**config.mk**
```make
export PLATFORM = ihp-sg13g2
export DESIGN_NAME = fcs_frame_sequencer
export DESIGN_NICKNAME = d
export VERILOG_FILES = /design/src/rtl/fcs_seq_pkg.sv /design/src/rtl/fcs_byte_fifo.sv /design/src/rtl/fcs_frame_sequencer.sv
export SDC_FILE = /design/constraint.sdc
export NUM_CORES = 1
export LEC_CHECK = 0
export BUFFER_PORTS_ARGS = -buffer_cell sg13g2_buf_2
export CORE_AREA = 20 20 159 162
export DETAILED_ROUTE_END_ITERATION = 10
export DIE_AREA = 0 0 179 182
export PLACE_DENSITY = 0.63
export SLEW_MARGIN = 40
export SYNTH_ARGS = -nofsm -noshare
export SYNTH_HDL_FRONTEND = slang
export SYNTH_SLANG_ARGS = --single-unit
```
**constraint.sdc**
```tcl
create_clock -name clk -period 1.45 [get_ports clk]
set_clock_uncertainty 0.05 [all_clocks]
set_input_delay 0.435 -clock clk [delete_from_list [all_inputs] [get_ports clk]]
set_output_delay 0.435 -clock clk [all_outputs]
set_load 0.01 [all_outputs]
```
**src/rtl/fcs_seq_pkg.sv**
```systemverilog
// Shared types and sizing for the FCS frame sequencer.
package fcs_seq_pkg;

  typedef enum logic [2:0] {
    S_CLR,
    S_FILL,
    S_RUN,
    S_WAIT,
    S_REPORT
  } state_e;

  localparam int unsigned FIFO_DEPTH = 5;
  localparam int unsigned FCS_BYTES  = 4;
  localparam int unsigned CNT_W      = 3;

  function automatic logic [CNT_W-1:0] ptr_inc(input logic [CNT_W-1:0] p);
    return (p == CNT_W'(FIFO_DEPTH - 1)) ? '0 : p + 1'b1;
  endfunction

endpackage

```
**src/rtl/fcs_byte_fifo.sv**
```systemverilog
// Five-entry byte FIFO with occupancy count; push and pop may coincide.
module fcs_byte_fifo
  import fcs_seq_pkg::*;
(
  input  logic             clk_i,
  input  logic             rst_i,
  input  logic             clear_i,
  input  logic             push_i,
  input  logic [7:0]       data_i,
  input  logic             pop_i,
  output logic [7:0]       data_o,
  output logic [CNT_W-1:0] count_o
);

  logic [7:0]       mem_q [FIFO_DEPTH];
  logic [CNT_W-1:0] wr_ptr_q, rd_ptr_q, count_q;

  always_ff @(posedge clk_i) begin
    if (push_i) mem_q[wr_ptr_q] <= data_i;
  end

  always_ff @(posedge clk_i) begin
    if (rst_i || clear_i) begin
      wr_ptr_q <= '0;
      rd_ptr_q <= '0;
      count_q  <= '0;
    end else begin
      if (push_i) wr_ptr_q <= ptr_inc(wr_ptr_q);
      if (pop_i)  rd_ptr_q <= ptr_inc(rd_ptr_q);
      case ({push_i, pop_i})
        2'b10:   count_q <= count_q + 1'b1;
        2'b01:   count_q <= count_q - 1'b1;
        default: count_q <= count_q;
      endcase
    end
  end

  assign data_o  = mem_q[rd_ptr_q];
  assign count_o = count_q;

endmodule

```
**src/rtl/fcs_frame_sequencer.sv**
```systemverilog
// Byte-stream front end for the serial FCS checker: buffers five bytes to find
// the FCS boundary, serializes LSB-first, and reports one status per frame.
module fcs_frame_sequencer
  import fcs_seq_pkg::*;
#(
  parameter int unsigned RESULT_WAIT = 4,
  parameter int unsigned LEN_W       = 16
) (
  input  logic             clk,
  input  logic             reset,
  input  logic [7:0]       in_data,
  input  logic             in_valid,
  input  logic             in_last,
  output logic             in_ready,
  output logic             chk_rst_n,
  output logic             chk_sof,
  output logic             chk_eof,
  output logic             chk_data,
  input  logic             chk_fcs_error,
  output logic             stat_valid,
  input  logic             stat_ready,
  output logic             stat_fcs_error,
  output logic             stat_runt,
  output logic             stat_underrun,
  output logic [LEN_W-1:0] stat_len
);

  localparam int unsigned WAIT_W = (RESULT_WAIT > 1) ? $clog2(RESULT_WAIT) : 1;

  state_e            state_q, state_d;
  logic [CNT_W-1:0]  count;
  logic [7:0]        fifo_rd;
  logic              push, pop, fifo_clear;
  logic              accept_en, bit_end, fill_pop, run_reload, runt_hit, underrun_hit;
  logic              last_seen_q, last_seen_d, first_q, first_d;
  logic              runt_q, runt_d, underrun_q, underrun_d, err_q, err_d;
  logic [LEN_W-1:0]  len_q, len_d;
  logic [6:0]        sh_q, sh_d;
  logic [2:0]        bit_q, bit_d;
  logic [WAIT_W-1:0] wcnt_q, wcnt_d;
  logic              chk_rst_n_q, chk_rst_n_d, chk_sof_q, chk_sof_d;
  logic              chk_eof_q, chk_eof_d, chk_data_q, chk_data_d;

  fcs_byte_fifo u_fifo (
    .clk_i   (clk),
    .rst_i   (reset),
    .clear_i (fifo_clear),
    .push_i  (push),
    .data_i  (in_data),
    .pop_i   (pop),
    .data_o  (fifo_rd),
    .count_o (count)
  );

  assign accept_en  = ((state_q == S_FILL) || (state_q == S_RUN)) &&
                      (count < CNT_W'(FIFO_DEPTH)) && !last_seen_q;
  assign push       = in_valid && accept_en;
  assign bit_end    = (state_q == S_RUN) && (bit_q == 3'd7);
  assign fill_pop   = (state_q == S_FILL) && (count == CNT_W'(FIFO_DEPTH));
  assign run_reload = bit_end && ((count == CNT_W'(FIFO_DEPTH)) || (last_seen_q && (count != '0)));
  assign pop        = fill_pop || run_reload;
  assign runt_hit   = (state_q == S_FILL) && push && in_last && (count < CNT_W'(FCS_BYTES));
  assign underrun_hit = bit_end && !run_reload && !(last_seen_q && (count == '0));

  always_ff @(posedge clk) begin
    if (reset) state_q <= S_CLR;
    else       state_q <= state_d;
  end

  always_comb begin
    state_d = state_q;
    case (state_q)
      S_CLR:    state_d = S_FILL;
      S_FILL: begin
        if (runt_hit)      state_d = S_REPORT;
        else if (fill_pop) state_d = S_RUN;
      end
      S_RUN: begin
        if (bit_end && !run_reload) state_d = underrun_hit ? S_REPORT : S_WAIT;
      end
      S_WAIT: begin
        if (wcnt_q == WAIT_W'(RESULT_WAIT - 1)) state_d = S_REPORT;
      end
      S_REPORT: begin
        if (stat_ready) state_d = S_CLR;
      end
      default:  state_d = S_CLR;
    endcase
  end

  // The popped byte's bit 0 goes straight onto chk_data; the other seven shift out of sh_q.
  always_comb begin
    last_seen_d = last_seen_q;
    first_d     = first_q;
    runt_d      = runt_q;
    underrun_d  = underrun_q;
    err_d       = err_q;
    len_d       = len_q;
    sh_d        = sh_q;
    bit_d       = bit_q;
    wcnt_d      = '0;
    chk_rst_n_d = (state_d != S_CLR);
    chk_sof_d   = 1'b0;
    chk_eof_d   = 1'b0;
    chk_data_d  = 1'b0;
    fifo_clear  = (state_q == S_CLR);
    if (state_q == S_CLR) begin
      last_seen_d = 1'b0;
      first_d     = 1'b1;
      runt_d      = 1'b0;
      underrun_d  = 1'b0;
      err_d       = 1'b0;
      len_d       = '0;
      sh_d        = '0;
      bit_d       = '0;
    end
    if (push) begin
      if (len_q != '1) len_d = len_q + 1'b1;
      if (in_last)     last_seen_d = 1'b1;
    end
    if (pop) begin
      chk_data_d = fifo_rd[0];
      sh_d       = fifo_rd[7:1];
      bit_d      = '0;
      chk_sof_d  = first_q;
      first_d    = 1'b0;
      chk_eof_d  = last_seen_q && (count == CNT_W'(FCS_BYTES));
    end else if ((state_q == S_RUN) && !bit_end) begin
      chk_data_d = sh_q[0];
      sh_d       = {1'b0, sh_q[6:1]};
      bit_d      = bit_q + 1'b1;
    end
    if (runt_hit) begin
      runt_d = 1'b1;
      err_d  = 1'b1;
    end
    if (underrun_hit) begin
      underrun_d = 1'b1;
      err_d      = 1'b1;
    end
    if (state_q == S_WAIT) begin
      err_d  = err_q | chk_fcs_error;
      wcnt_d = wcnt_q + 1'b1;
    end
  end

  always_ff @(posedge clk) begin
    if (reset) begin
      last_seen_q <= 1'b0;
      first_q     <= 1'b0;
      runt_q      <= 1'b0;
      underrun_q  <= 1'b0;
      err_q       <= 1'b0;
      len_q       <= '0;
      sh_q        <= '0;
      bit_q       <= '0;
      wcnt_q      <= '0;
      chk_rst_n_q <= 1'b0;
      chk_sof_q   <= 1'b0;
      chk_eof_q   <= 1'b0;
      chk_data_q  <= 1'b0;
    end else begin
      last_seen_q <= last_seen_d;
      first_q     <= first_d;
      runt_q      <= runt_d;
      underrun_q  <= underrun_d;
      err_q       <= err_d;
      len_q       <= len_d;
      sh_q        <= sh_d;
      bit_q       <= bit_d;
      wcnt_q      <= wcnt_d;
      chk_rst_n_q <= chk_rst_n_d;
      chk_sof_q   <= chk_sof_d;
      chk_eof_q   <= chk_eof_d;
      chk_data_q  <= chk_data_d;
    end
  end

  assign in_ready       = accept_en;
  assign chk_rst_n      = chk_rst_n_q;
  assign chk_sof        = chk_sof_q;
  assign chk_eof        = chk_eof_q;
  assign chk_data       = chk_data_q;
  assign stat_valid     = (state_q == S_REPORT);
  assign stat_fcs_error = err_q;
  assign stat_runt      = runt_q;
  assign stat_underrun  = underrun_q;
  assign stat_len       = len_q;

endmodule

```
-- Yosys cells after proc, flatten, opt, wreduce, memory -nomap -nowiden
Memory sizes are Yosys's and may differ from the RTL's. A register that Yosys moved wholly into a read port is not among the register bits.
Cells that the tools add are included.
- input bits: 14
- bits in latches: 0
- memory bits (writable): 40
- flip-flop bits (word level): 49
- memories: 1
- logic and storage cells: 111
- bits in read-only memories: 0
- output and inout port bits: 25
- memories (memory ; depth ; bits a word ; rd ports ; clocked after Yosys merged registers in ; wr ports ; RTL line ; RTL):
    u_fifo.mem_q ; 5 ; 8 ; 1 ; 1 ; 1 ; fcs_byte_fifo.sv:15 ; logic [7:0] mem_q [FIFO_DEPTH];
- eq/ne operators: 13
- divide/modulo/power cells: 0
- shift-type cells: 0
- multiplexer cells: 32
- reductions and logical operators: 36
- $lt $le $gt $ge: 2
- multiply operators: 0
- $add $sub $neg: 7
- bitwise operators: 3
- operators by type and width (kind ; count):
    16-bit two-way mux ; 3
    3-bit two-way mux ; 12
    7-bit two-way mux ; 3
    3-bit equality test (second input constant) ; 6
    16-bit by 1-bit adder with 16-bit output (second input constant) ; 1
    16-bit inequality test (second input constant) ; 1
    1-bit logical AND ; 15
    3-bit case mux with 5 select lines ; 1
    3-bit by 1-bit adder with 3-bit output (second input constant) ; 4
    1-bit two-way mux ; 12
    3-bit nonzero test ; 3
    2-bit nonzero test ; 4
    3-bit by 2-bit equality test with 1-bit output (second input constant) ; 2
    3-bit zero test ; 2
    3-bit less-than comparator (second input constant) ; 2
    3-bit case mux with 2 select lines ; 1
    2-bit OR reduction ; 3
    2-bit equality test (second input constant) ; 2
    1-bit zero test ; 4
    1-bit logical OR ; 4
    4-bit nonzero test ; 1
    3-bit by 1-bit equality test with 1-bit output (second input constant) ; 1
    3-bit by 1-bit subtractor with 3-bit output (second input constant) ; 1
    2-bit by 1-bit adder with 2-bit output (second input constant) ; 1
    3 further kinds ; 4

-- Logic depth before layout (Yosys ltp)
Gate-level depths: netlist (run 1).
- depth in word-level cells: 11
- mapped depth: 9
- mapped depth without buffers: 5

-- Modules after synthesis
Synthesis (run 1) repeated with hierarchy kept, for this count alone.
- cells, all modules: 450
- area, all modules: 8423.9 um2
- modules (own cells, without submodules) (module ; times used ; sequential area each (um2) ; cells each ; area an instance (um2)):
    fcs_byte_fifo ; 1 ; 2547.4 ; 203 ; 4479.7
    fcs_frame_sequencer ; 1 ; 1959.6 ; 247 ; 3944.2

-- Worst setup path before layout (run 1)
No wires, ideal clock.
- kind: flip-flop to flip-flop
- start point: register len_q[0], in the netlist stat_len[0]
- end point: register len_q[14], in the netlist stat_len[14]
- stages on the path, launching flop included: 8
- library setup time: 118 ps
- clock period less this slack: 1283 ps
- path buffers: 2
- data arrival time: 1114 ps
- required time: 1282 ps
- path slack: 167 ps
- cell sequence: dfrbpq_1 -> and4_1 -> buf_2 -> and4_1 -> buf_4 -> nand4_1 -> mux2_1 -> and2_1
- word-level cells in the longest chain between the ends: 3
- elaborated cells between the ends (all ways): 4
- classes of those cells: add/sub (1); eq/ne (1); mux (2)
- RTL lines (element ; RTL line ; RTL):
    start, declared ; fcs_frame_sequencer.sv:37 ; logic [LEN_W-1:0] len_q, len_d;
    start signal, assigned ; fcs_frame_sequencer.sv:168 ; len_q <= len_d;
    16-bit by 1-bit adder with 16-bit output / 16-bit inequality test (equally long branches) ; fcs_frame_sequencer.sv:118 ; if (len_q != '1) len_d = len_q + 1'b1;
    16-bit two-way mux (*) ; fcs_frame_sequencer.sv:118 ;
    16-bit two-way mux (*) ; fcs_frame_sequencer.sv:117 ; if (push) begin
Mark *: on every way between the ends. The rest lies on a longest branch, timed or not.
A chain may end at the register's enable or synchronous reset.

-- Final worst setup path (run 1)
- start point: register state_q[1]
- end point: register len_q[12], in the netlist stat_len[12]
- word-level cells in the longest chain between the ends: 6
- elaborated cells between the ends (all ways): 10
- classes of those cells: eq/ne (2); mux (3); reduce/logical (5)
- RTL lines (element ; RTL line ; RTL):
    start, declared ; fcs_frame_sequencer.sv:30 ; state_e state_q, state_d;
    start signal, assigned ; fcs_frame_sequencer.sv:67 ; else state_q <= state_d;
    3-bit by 1-bit equality test with 1-bit output / 3-bit by 2-bit equality test with 1-bit output (equally long branches) ; fcs_frame_sequencer.sv:55 ; assign accept_en = ((state_q == S_FILL) || (state_q == S_RUN)) &&
    1-bit logical OR ; fcs_frame_sequencer.sv:55 ;
    1-bit logical AND ; fcs_frame_sequencer.sv:55 ;
    1-bit logical AND ; fcs_frame_sequencer.sv:56 ; (count < CNT_W'(FIFO_DEPTH)) && !last_seen_q;
    1-bit logical AND ; fcs_frame_sequencer.sv:57 ; assign push = in_valid && accept_en;
    16-bit two-way mux (*) ; fcs_frame_sequencer.sv:117 ;
Marks and branches as above.

==> impl_results.md, run 1 <==
- Status: finished with violations
- Failing checks: max-fanout violations
- Crit start category: register
- Fin nets: 619
- Max cap viols: 0
- ANT nets after route: 0
- Synthesized area per cell: 19.6 um^2
- Fmax: 0.701 GHz
- Hold_ws: 0.232 ns
- Reg2reg end: stat_len[12]
- Vias in the first global route: 3,457
- Crit path max-delay cell type: and4_2
- Kind of critical path: register to register
- Clock Tree Buf Depth: 2
- CTS root buffer: buf_8
- Cts hold-fix bufs: 0
- H-tree depth: 4
- Slew @ Worst Pin: 0.297 ns
- Min-Delay Path Class: register to register
- Vias: 3,410
- Share of cells above drive strength 1: 0.155
- N_diodes: 0
- Reg2Reg Setup Slack: 0.02 ns
- Final hold violations: 0
- Worst EP required: 1.57 ns
- TritonCTS clock tree: built
- Relative slew slack: 0.881
- Post-Route WL: 14,100 um
- Max-slew violation count: 0
- Vias/cell: 5.62
- Max-fanout violation count: 1
- Path length in cells of the critical path: 9
- Cells after Synth: 434
- Well Taps: 0
- CTS buffer count: 17
- Clock Pin Slew Worst Setup and Hold Paths: 0.03 ns
- CP Max Fanout: 6
- Max incr delay on CP: 0.23 ns
- Starting DRT DRC Count: 120
- Row count: 36
- Number of antenna violations at the first check in global routing: 0
- Starting Density: 0.451
- Placed cell count: 568
- Yosys reg bits: 92
- Fin Setup TNS: 0 ns
- Hold path cells: 2
- CP delay by family, top: buffers and inverters
- RR Startpoint: state_q[1]
- Area growth from synthesis to layout: 22.3%
- Final worst-path cycle share: 0.983
- CP Data Arrival Time: 1.54 ns
- Hold_sp: first_q
- Hpwl dp: 10,500 um
- Unique cell type count in the Yosys netlist: 37
- Most common cell after layout, fill and taps aside: tiehi
- Die height: 182 um
- DIE WIDTH: 179 um
- Pwr dens: 618 mW/mm^2
- Non-Filler Instances: 607
- Leading cell types in the layout, fill and taps excluded: tiehi, dfrbpq_1, mux2_1
- RSZ-0062 raised after global routing: true
- # DRC: 0
- Crit path buf inv count: 4
- IO buf count: 38
- Final setup violation count: 0
- Register area share after synthesis: 0.529
- CTS sink cnt: 92
- Fillers: 1,040
- Die area: 0.0326 mm^2
- First-pass GRT wire length: 22,000 um
- Total core area: 0.0189 mm^2
- Hold Crit Endpoint: chk_sof
- Yosys warning count: 1
- IR drop worst, VDD: 0.00877 V
- Critical-path cell list: xor2_1, buf_1, buf_1, and4_2, buf_2, buf_2, a21oi_1, o21ai_1, a21oi_1
- Mapped Area: 0.00852 mm^2
- Congestion Overflow GR: 0
- Final worst path period need: 1.43 ns
- CP endpoint kind: register
- Clk Latency, worst-skew pair: 0.29 ns
- Largest net degree at the start of global routing: 17
- P_leak: 587 nW
- # IOs: 39
- Worst r2r path cells: 9
- Initial DRT Pass Iterations: 4
- WL per Instance: 23.3 um
- GRT Total Usage: 0.0593
- Placer Congestion: 0.471
[cell type report]
| cell class | count | area, um^2 | area share |
|---|---|---|---|
| Clock buffer | 17 | 749 | 0.0719 |
| Multi-Input combinational cell | 283 | 3410 | 0.327 |
| Timing Repair Buffer | 97 | 938 | 0.0900 |
| Inverter | 22 | 120 | 0.0115 |
| Sequential cell | 92 | 4510 | 0.433 |
| Clock inverter | 4 | 21.8 | 0.00209 |
| Tie cell | 92 | 668 | 0.0641 |
[repair_timing]
action,CTS,global route
pin swaps,0,16
setup endpoints to repair,2,74
setup buffers,1,17
endpoints found under the hold margin,0,0
cloned,0,0
gates resized for setup,3,14
[cell usage after synthesis]
| cell | number | area [um^2] |
|---|---|---|
| dfrbpq_1 | 92 | 4510 |
| mux2_1 | 50 | 907 |
| a21oi_1 | 38 | 345 |
| nor2_1 | 27 | 196 |
| nand2_1 | 23 | 167 |
| inv_1 | 22 | 120 |
| nor3_1 | 22 | 200 |
| o21ai_1 | 20 | 181 |
| and2_1 | 12 | 109 |
| nand4_1 | 11 | 120 |
| a22oi_1 | 10 | 108 |
| buf_1 | 10 | 72.6 |
| buf_2 | 9 | 81.6 |
| buf_4 | 9 | 131 |
| mux4_1 | 8 | 305 |
| and4_1 | 7 | 102 |
| buf_8 | 7 | 165 |
| nand3_1 | 7 | 63.5 |
| nor2b_1 | 7 | 63.5 |
| nand2b_1 | 5 | 45.4 |
| nand3b_1 | 5 | 63.5 |
| a221oi_1 | 4 | 58.1 |
| or3_1 | 4 | 50.8 |
| and3_1 | 3 | 38.1 |
| nor2_2 | 3 | 32.7 |
| nor4_1 | 3 | 32.7 |
| nor4_2 | 3 | 65.3 |
| or2_1 | 3 | 27.2 |
| a21o_1 | 2 | 25.4 |
| a21o_2 | 1 | 14.5 |
| buf_16 | 1 | 45.4 |
| nand2_2 | 1 | 10.9 |
| nand2b_2 | 1 | 14.5 |
| nor3_2 | 1 | 16.3 |
| tiehi | 1 | 7.26 |
| xnor2_1 | 1 | 14.5 |
| xor2_1 | 1 | 14.5 |
[layer usage]
layer / GRT usage / vias to the layer above / wire [um]
Metal5: 0 / - / 0
Metal4: 0 / 0 / 257
Metal3: 0.0918 / 39 / 6000
Metal2: 0.151 / 1507 / 7880
Metal1: - / 1864 / -
[worst min-delay path: cells and delay by family (launching register included)]
kind / cells / cell delay, ns
flops: 1 / 0.16
buf+inv: 1 / 0.04
simple gates: 1 / 0.04
[stage by stage]
step	power [mW]	util	setup slack, ns	instance area (um^2)
floorplan	3.95	-	0.167	9180
global placement	4.03	0.501	0.0336	9450
detailed placement	4.04	0.501	0.0186	9450
CTS	6.47	0.542	0.00242	10200
global route	6.62	0.552	-0.0956	10400
finish	6.44	0.552	0.0243	10400
[cells by family (layout without fill, tap and decap cells)]
logic type	count (synthesis)	in the layout	share of synthesized area
mux	58	58	0.142
simple gates	148	148	0.166
xor+xnor	2	2	0.00341
compound gates	75	75	0.0860
flops	92	92	0.529
other cells	1	92	0.000852
buf+inv	58	140	0.0722
[worst max-delay path by stage]
stage	from	end	slack (ns)
2_1_floorplan	stat_len[0]	stat_len[14]	0.17
3_3_place_gp	in_valid	stat_len[12]	0.03
3_5_place_dp	in_valid	stat_len[12]	0.02
4_1_cts	u_fifo.count_o[1]	in_ready	0.002
5_1_grt	state_q[1]	u_fifo.mem_q[2][4]	-0.1
6_report	state_q[1]	stat_len[12]	0.02
[report_power, final]
group / total [mW] / internal [mW] / switching [mW]
Sequential: 3.65 / 3.60 / 0.0468
Clock: 2.41 / 1.66 / 0.749
Combinational: 0.383 / 0.207 / 0.177
[flip-flops by register name, indices dropped and copies added (netlist names), named ones only]
name and count:
first_q 1, last_seen_q 1, sh_q 7, stat_fcs_error 1, stat_runt 1, u_fifo.count_o 3, wcnt_q 2, chk_eof 1
state_q 3, u_fifo.rd_ptr_q 3, chk_sof 1, stat_len 16, u_fifo.mem_q 40, bit_q 3, chk_data 1, chk_rst_n 1
stat_underrun 1, u_fifo.wr_ptr_q 3
Note: power is estimated with default switching activity, not from simulation.
==> run 2: changes to the inputs <==
Settings changed: CORE_AREA 20 20 159 162 to 20 20 158 161, DIE_AREA 0 0 179 182 to 0 0 178 181, SLEW_MARGIN 40 to unset, SYNTH_HIERARCHICAL set to 1.
==> impl_results.md, run 2 <==
- Largest net degree at the start of global routing: 17 (unchanged)
- Mapped Area: 0.00842 mm^2 (was 0.00852 mm^2)
- Max-slew violation count: 0 (unchanged)
- Simple logic cell fraction of the synthesized area: 0.205 (was 0.166)
- Final worst path period need: 1.44 ns (was 1.43 ns)
- Well Taps: 0 (unchanged)
- Most frequent cells after synthesis: dfrbpq_1, mux2_1, nor2_1 (was dfrbpq_1, mux2_1, a21oi_1)
- Area growth from synthesis to layout: 19.4% (was 22.3%)
- Number of antenna violations at the first check in global routing: 0 (unchanged)
- Vias/cell: 5.56 (was 5.62)
- CTS buffer count: 17 (unchanged)
- Worst EP required: 0.97 ns (was 1.57 ns)
- Fmax: 0.695 GHz (was 0.701 GHz)
- H-tree depth: 4 (unchanged)
- Total design power: 5.43 mW (was 6.44 mW)
- Congestion Overflow GR: 0 (unchanged)
- GRT Total Usage: 0.0605 (was 0.0593)
- Min-Delay Path Class: register to register (unchanged)
- Synth area leader: dfrbpq_1 (unchanged)
- Total core area: 0.0187 mm^2 (was 0.0189 mm^2)
- Die height: 181 um (was 182 um)
- Largest register FFs: 40 (unchanged)
- First-pass GRT wire length: 22,300 um (was 22,000 um)
- Starting DRT DRC Count: 76 (was 120)
- CTS root buffer: buf_4 (was buf_8)
- DIE WIDTH: 178 um (was 179 um)
- Largest reg by FF count: u_fifo/mem_q (was u_fifo.mem_q)
- Status: finished with violations (unchanged)
- Register area share after synthesis: 0.535 (was 0.529)
- Max-fanout violation count: 1 (unchanged)
- RSZ-0062 raised after global routing: true (unchanged)
- Clock Tree Buf Depth: 2 (unchanged)
- Vias in the first global route: 3,622 (was 3,457)
- IR drop worst, VDD: 0.00542 V (was 0.00877 V)
- TritonCTS clock tree: built (unchanged)
- Largest family of logic cells by synthesized area: simple AND/OR/NAND/NOR gates (unchanged)
- Most frequent cell after synthesis: dfrbpq_1 (unchanged)
- Share of cells above drive strength 1: 0.143 (was 0.155)
- Routed wl Metal4: 176 um (was 257 um)
- Cts hold-fix bufs: 0 (unchanged)
- Relative slew slack: 0.887 (was 0.881)
- CP Data Arrival Time: 0.95 ns (was 1.54 ns)
- DR WL Metal3: 5980 um (was 6000 um)
- Yosys warning count: 4 (was 1)
- WL per Instance: 22.2 um (was 23.3 um)
- Final hold violations: 0 (unchanged)
- Failing checks: max-fanout violations (unchanged)
- Xor and xnor area share after synthesis: 0.0103 (was 0.00341)
- Hold_ws: 0.238 ns (was 0.232 ns)
- Post-synthesis compound-gate area fraction: 0.0794 (was 0.0860)
- Clk Latency, worst-skew pair: 0.34 ns (was 0.29 ns)
- Top_reg_cell synth: dfrbpq_1 (unchanged)
- Final setup violation count: 0 (unchanged)
- Most common cell after layout, fill and taps aside: tiehi (unchanged)
- Max cap viols: 0 (unchanged)
- Final core utilization: 0.536 (was 0.552)
- Leading cell types in the layout, fill and taps excluded: tiehi, dfrbpq_1, mux2_1 (unchanged)
- IO buf count: 38 (unchanged)
- Yosys reg bits: 92 (unchanged)
- Crit start category: register (unchanged)
- Metal2 wire length: 7660 um (was 7880 um)
- Initial DRT Pass Iterations: 4 (unchanged)
- # IOs: 39 (unchanged)
- Placer Congestion: 0.487 (was 0.471)
- # DRC: 0 (unchanged)
- Post-Route WL: 13,800 um (was 14,100 um)
- Synthesized area per cell: 18.7 um^2 (was 19.6 um^2)
- N_diodes: 0 (unchanged)
- P_leak: 586 nW (was 587 nW)
- Vias: 3,456 (was 3,410)
- Fin nets: 634 (was 619)
- ANT nets after route: 0 (unchanged)
- Unique cell type count in the Yosys netlist: 37 (unchanged)
- CTS sink cnt: 92 (unchanged)
- Clock Pin Slew Worst Setup and Hold Paths: 0.04 ns (was 0.03 ns)
- Die area: 0.0322 mm^2 (was 0.0326 mm^2)
- Row count: 36 (unchanged)
- Pwr dens: 540 mW/mm^2 (was 618 mW/mm^2)
- Starting Density: 0.449 (was 0.451)
- Fin Setup TNS: 0 ns (unchanged)
- Hpwl dp: 10,300 um (was 10,500 um)
- Cells after Synth: 450 (was 434)
- Placed instance area: 0.00959 mm^2 (was 0.00945 mm^2)
- Multiplexer share of the synthesized area: 0.127 (was 0.142)
- Kind of critical path: register to output port (was register to register)
- Finished Cell Area: 0.0101 mm^2 (was 0.0104 mm^2)
- CP Max Fanout: 3 (was 6)
- Slew @ Worst Pin: 0.284 ns (was 0.297 ns)
- Synth top area share: 0.535 (was 0.529)
- Final worst-path cycle share: 0.992 (was 0.983)
- Fillers: 1,065 (was 1,040)
- Top cells by area, synth: dfrbpq_1, mux2_1, a21oi_1, nor2_1, nand2b_1 (was dfrbpq_1, mux2_1, a21oi_1, mux4_1, nor3_1)
- CP endpoint kind: output port (was register)
[run 2: cell count changes in the layout (fill, tap and decap cells not counted), moves of 7 or more]
cell	change
nand2b_1	+17
buf_16	-16
nor2_1	+13
buf_8	+12
buf_1	-10
mux2_1	+9
mux4_1	-8
nand3_1	+7
[run 2: cell families (layout without fill, tap and decap cells)]
family | count (synthesis) | in the layout
other cells | 2 | 92
xor+xnor | 6 | 6
buf+inv | 39 | 121
mux | 59 | 59
flops | 92 | 92
compound gates | 69 | 69
simple gates | 183 | 183
[run 2: worst paths after layout]
| path | from | to | slack, ns | cells after the start |
|---|---|---|---|---|
| setup reg to reg | state_q[1] | u_fifo/mem_q[3][2] | 0.06 | 9 |
| hold / removal | wcnt_q[0] | wcnt_q[0] | 0.24 | 1 |
| hold reg to reg | wcnt_q[0] | wcnt_q[0] | 0.24 | 1 |
| setup / recovery | state_q[1] | in_ready | 0.01 | 3 |
[run 2: metal layers]
metal	global-route usage	vias to the layer above	share of wire
Metal1	-	1891	-
Metal2	0.150	1521	0.55
Metal3	0.0970	44	0.43
Metal4	0	0	0.013
Metal5	0	-	0
[run 2: critical path: stages, from the launching register on]
cell      delay [ns]
dfrbpq_2        0.19
xor2_1          0.18
and3_1          0.16
buf_2           0.08
[run 2: repair_timing]
item,in CTS,in global routing
setup endpoints to repair,2,16
setup buffers,1,2
resized for setup,4,4
pin swaps,2,7
[run 2: cell type report]
type,instances,area (um^2),area share
Clock buffer,17,392,0.0390
Sequential cell,92,4510,0.448
Timing Repair Buffer,80,769,0.0765
Inverter,20,131,0.0130
Clock inverter,4,21.8,0.00216
Tie cell,92,668,0.0664
Multi-Input combinational cell,317,3570,0.355
[run 2: power by group]
part | switching (mW) | total [mW] | internal (mW)
clock | 0.631 | 1.47 | 0.841
sequential | 0.0425 | 3.63 | 3.59
combinational | 0.165 | 0.322 | 0.157
total | 0.838 | 5.43 | 4.59
[run 2: through the flow]
stage	instances	worst slack, ns
3_5_place_dp	598	0.00921
3_3_place_gp	598	0.0150
2_1_floorplan	540	-0.0459
4_1_cts	620	-0.00974
5_1_grt	622	-0.0734
6_report	622	0.0118
==> run 3: changes to the inputs <==
Settings changed: SETUP_SLACK_MARGIN set to 0.3.
==> impl_results.md, run 3 (synthesized netlist as in run 2, its figures left out) <==
- CTS buffer count: 17 (unchanged)
- Kind of critical path: register to output port (unchanged)
- DIE WIDTH: 178 um (unchanged)
- Vias in the first global route: 3,719 (was 3,622)
- Max-fanout violation count: 1 (unchanged)
- Well Taps: 0 (unchanged)
- First-pass GRT wire length: 22,700 um (was 22,300 um)
- Area growth from synthesis to layout: 32.3% (was 19.4%)
- Leading cell types in the layout, fill and taps excluded: tiehi, dfrbpq_1, mux2_1 (unchanged)
- P_leak: 550 nW (was 586 nW)
- Non-Filler Instances: 678 (was 622)
- GRT Total Usage: 0.0612 (was 0.0605)
- Largest register FFs: 40 (unchanged)
- CP endpoint kind: output port (unchanged)
- Status: finished with violations (unchanged)
- Initial DRT Pass Iterations: 4 (unchanged)
- Critical-path cell list: xor2_1, buf_1, and3_1, buf_2 (was xor2_1, and3_1, buf_2)
- Final setup violation count: 1 (was 0)
- Final worst path period need: 1.46 ns (was 1.44 ns)
- CTS sink cnt: 92 (unchanged)
- Die area: 0.0322 mm^2 (unchanged)
- Most common cell after layout, fill and taps aside: tiehi (unchanged)
- Worst EP required: 0.97 ns (about the same)
- Post-Route WL: 14,600 um (was 13,800 um)
- Starting DRT DRC Count: 133 (was 76)
- CP Max Fanout: 3 (unchanged)
- Metal2 wire length: 8330 um (was 7660 um)
- Vias/cell: 5.30 (was 5.56)
- H-tree depth: 4 (unchanged)
- # DRC: 0 (unchanged)
- Routed wl Metal4: 77 um (was 176 um)
- Max incr delay on CP: 0.20 ns (was 0.19 ns)
- Placed cell count: 599 (was 598)
- Final worst-path cycle share: 1.01 (was 0.992)
- Total core area: 0.0187 mm^2 (unchanged)
- Min-Delay Path Class: register to register (unchanged)
- Crit path max-delay cell type: dfrbpq_2 (unchanged)
- DR WL Metal3: 6170 um (was 5980 um)
- Hpwl dp: 10,100 um (was 10,300 um)
- IO buf count: 38 (unchanged)
- Clock Tree Buf Depth: 2 (unchanged)
- IR drop worst, VDD: 0.0109 V (was 0.00542 V)
- Slew @ Worst Pin: 0.292 ns (was 0.284 ns)
- Crit start category: register (unchanged)
- Max cap viols: 0 (unchanged)
- RSZ-0062 raised after global routing: true (unchanged)
- Max-slew violation count: 0 (unchanged)
- WL per Instance: 21.5 um (was 22.2 um)
- Setup slack after layout: -0.0109 ns (was 0.0118 ns)
- Hold_ws: 0.241 ns (was 0.238 ns)
- ANT nets after route: 0 (unchanged)
- Number of antenna violations at the first check in global routing: 0 (unchanged)
- Clk Latency, worst-skew pair: 0.34 ns (about the same)
- Starting Density: 0.449 (unchanged)
- # IOs: 39 (unchanged)
- CTS root buffer: buf_4 (unchanged)
- CP Data Arrival Time: 0.98 ns (was 0.95 ns)
- Clock Pin Slew Worst Setup and Hold Paths: 0.03 ns (was 0.04 ns)
- Largest net degree at the start of global routing: 17 (unchanged)
- Die height: 181 um (unchanged)
- Final hold violations: 0 (unchanged)
- Share of cells above drive strength 1: 0.243 (was 0.143)
- Top routing layer used: Metal4 (unchanged)
- Vias: 3,595 (was 3,456)
- TritonCTS clock tree: built (unchanged)
- N_diodes: 0 (unchanged)
- Largest reg by FF count: u_fifo/mem_q (unchanged)
- Pwr dens: 502 mW/mm^2 (was 540 mW/mm^2)
- Fin nets: 679 (was 634)
- Relative slew slack: 0.883 (was 0.887)
- Failing checks: max-fanout violations, negative setup slack (was max-fanout violations)
- Placer Congestion: 0.492 (was 0.487)
- Row count: 36 (unchanged)
- Fmax: 0.684 GHz (was 0.695 GHz)
- Congestion Overflow GR: 0 (unchanged)
==> run 3: critical path, delay by kind of cell, from the launching register on <==
kind                   cells  cell delay [ns]
flip-flops                 1             0.20
buffers and inverters      2             0.19
XOR/XNOR                   1             0.15
AND/OR/NAND/NOR            1             0.11
==> run 3: through the flow <==
step                      setup TNS (ns)  power [mW]  instance area [um^2]  setup WS [ns]  utilization
after floorplan                   -0.967        3.89                  9170        -0.0453            -
after global placement           -0.0116        3.97                  9660        -0.0116        0.515
after detailed placement         -0.0974        3.98                  9660        -0.0156        0.515
after CTS                              0        5.60                 10600         0.0208        0.564
after global routing               -4.10        5.79                 11100         -0.118        0.594
final                            -0.0109        5.59                 11100        -0.0109        0.594
==> run 3: layout make-up <==
type / count / area [um^2]
clock inverters: 4 / 21.8
flip-flops and latches: 92 / 4550
inverters: 20 / 160
clock buffers: 28 / 472
multi-input cells: 317 / 3730
repair buffers: 125 / 1550
tie cells: 92 / 668
fillers: 978 / 7600
==> run 3: path summary, 6_finish.rpt <==
path,from,to,slack [ns],cells after the start
worst max-delay path,state_q[1],in_ready,-0.01,4
worst min register to register,wcnt_q[0],wcnt_q[0],0.24,1
worst max register to register,state_q[1],u_fifo/mem_q[0][6],0.02,9
worst min-delay path,wcnt_q[0],wcnt_q[0],0.24,1
==> run 3: timing repair <==
| item | 4_1_cts | 5_1_grt |
|---|---|---|
| resized for setup | 47 | 47 |
| hold buffers | 0 | 0 |
| pin swaps | 30 | 21 |
| endpoints found under the setup margin | 98 | 109 |
| setup buffers | 28 | 19 |
==> run 3: layer usage <==
layer / global-route usage / up-vias
Metal1: - / 1994
Metal2: 0.154 / 1572
Metal3: 0.0969 / 29
Metal4: 0 / 0
Metal5: 0 / -
==> run 3: power breakdown <==
| group | switching, mW | internal (mW) |
|---|---|---|
| clock | 0.651 | 0.926 |
| combinational | 0.183 | 0.200 |
| sequential | 0.0423 | 3.59 |
| total | 0.876 | 4.72 |
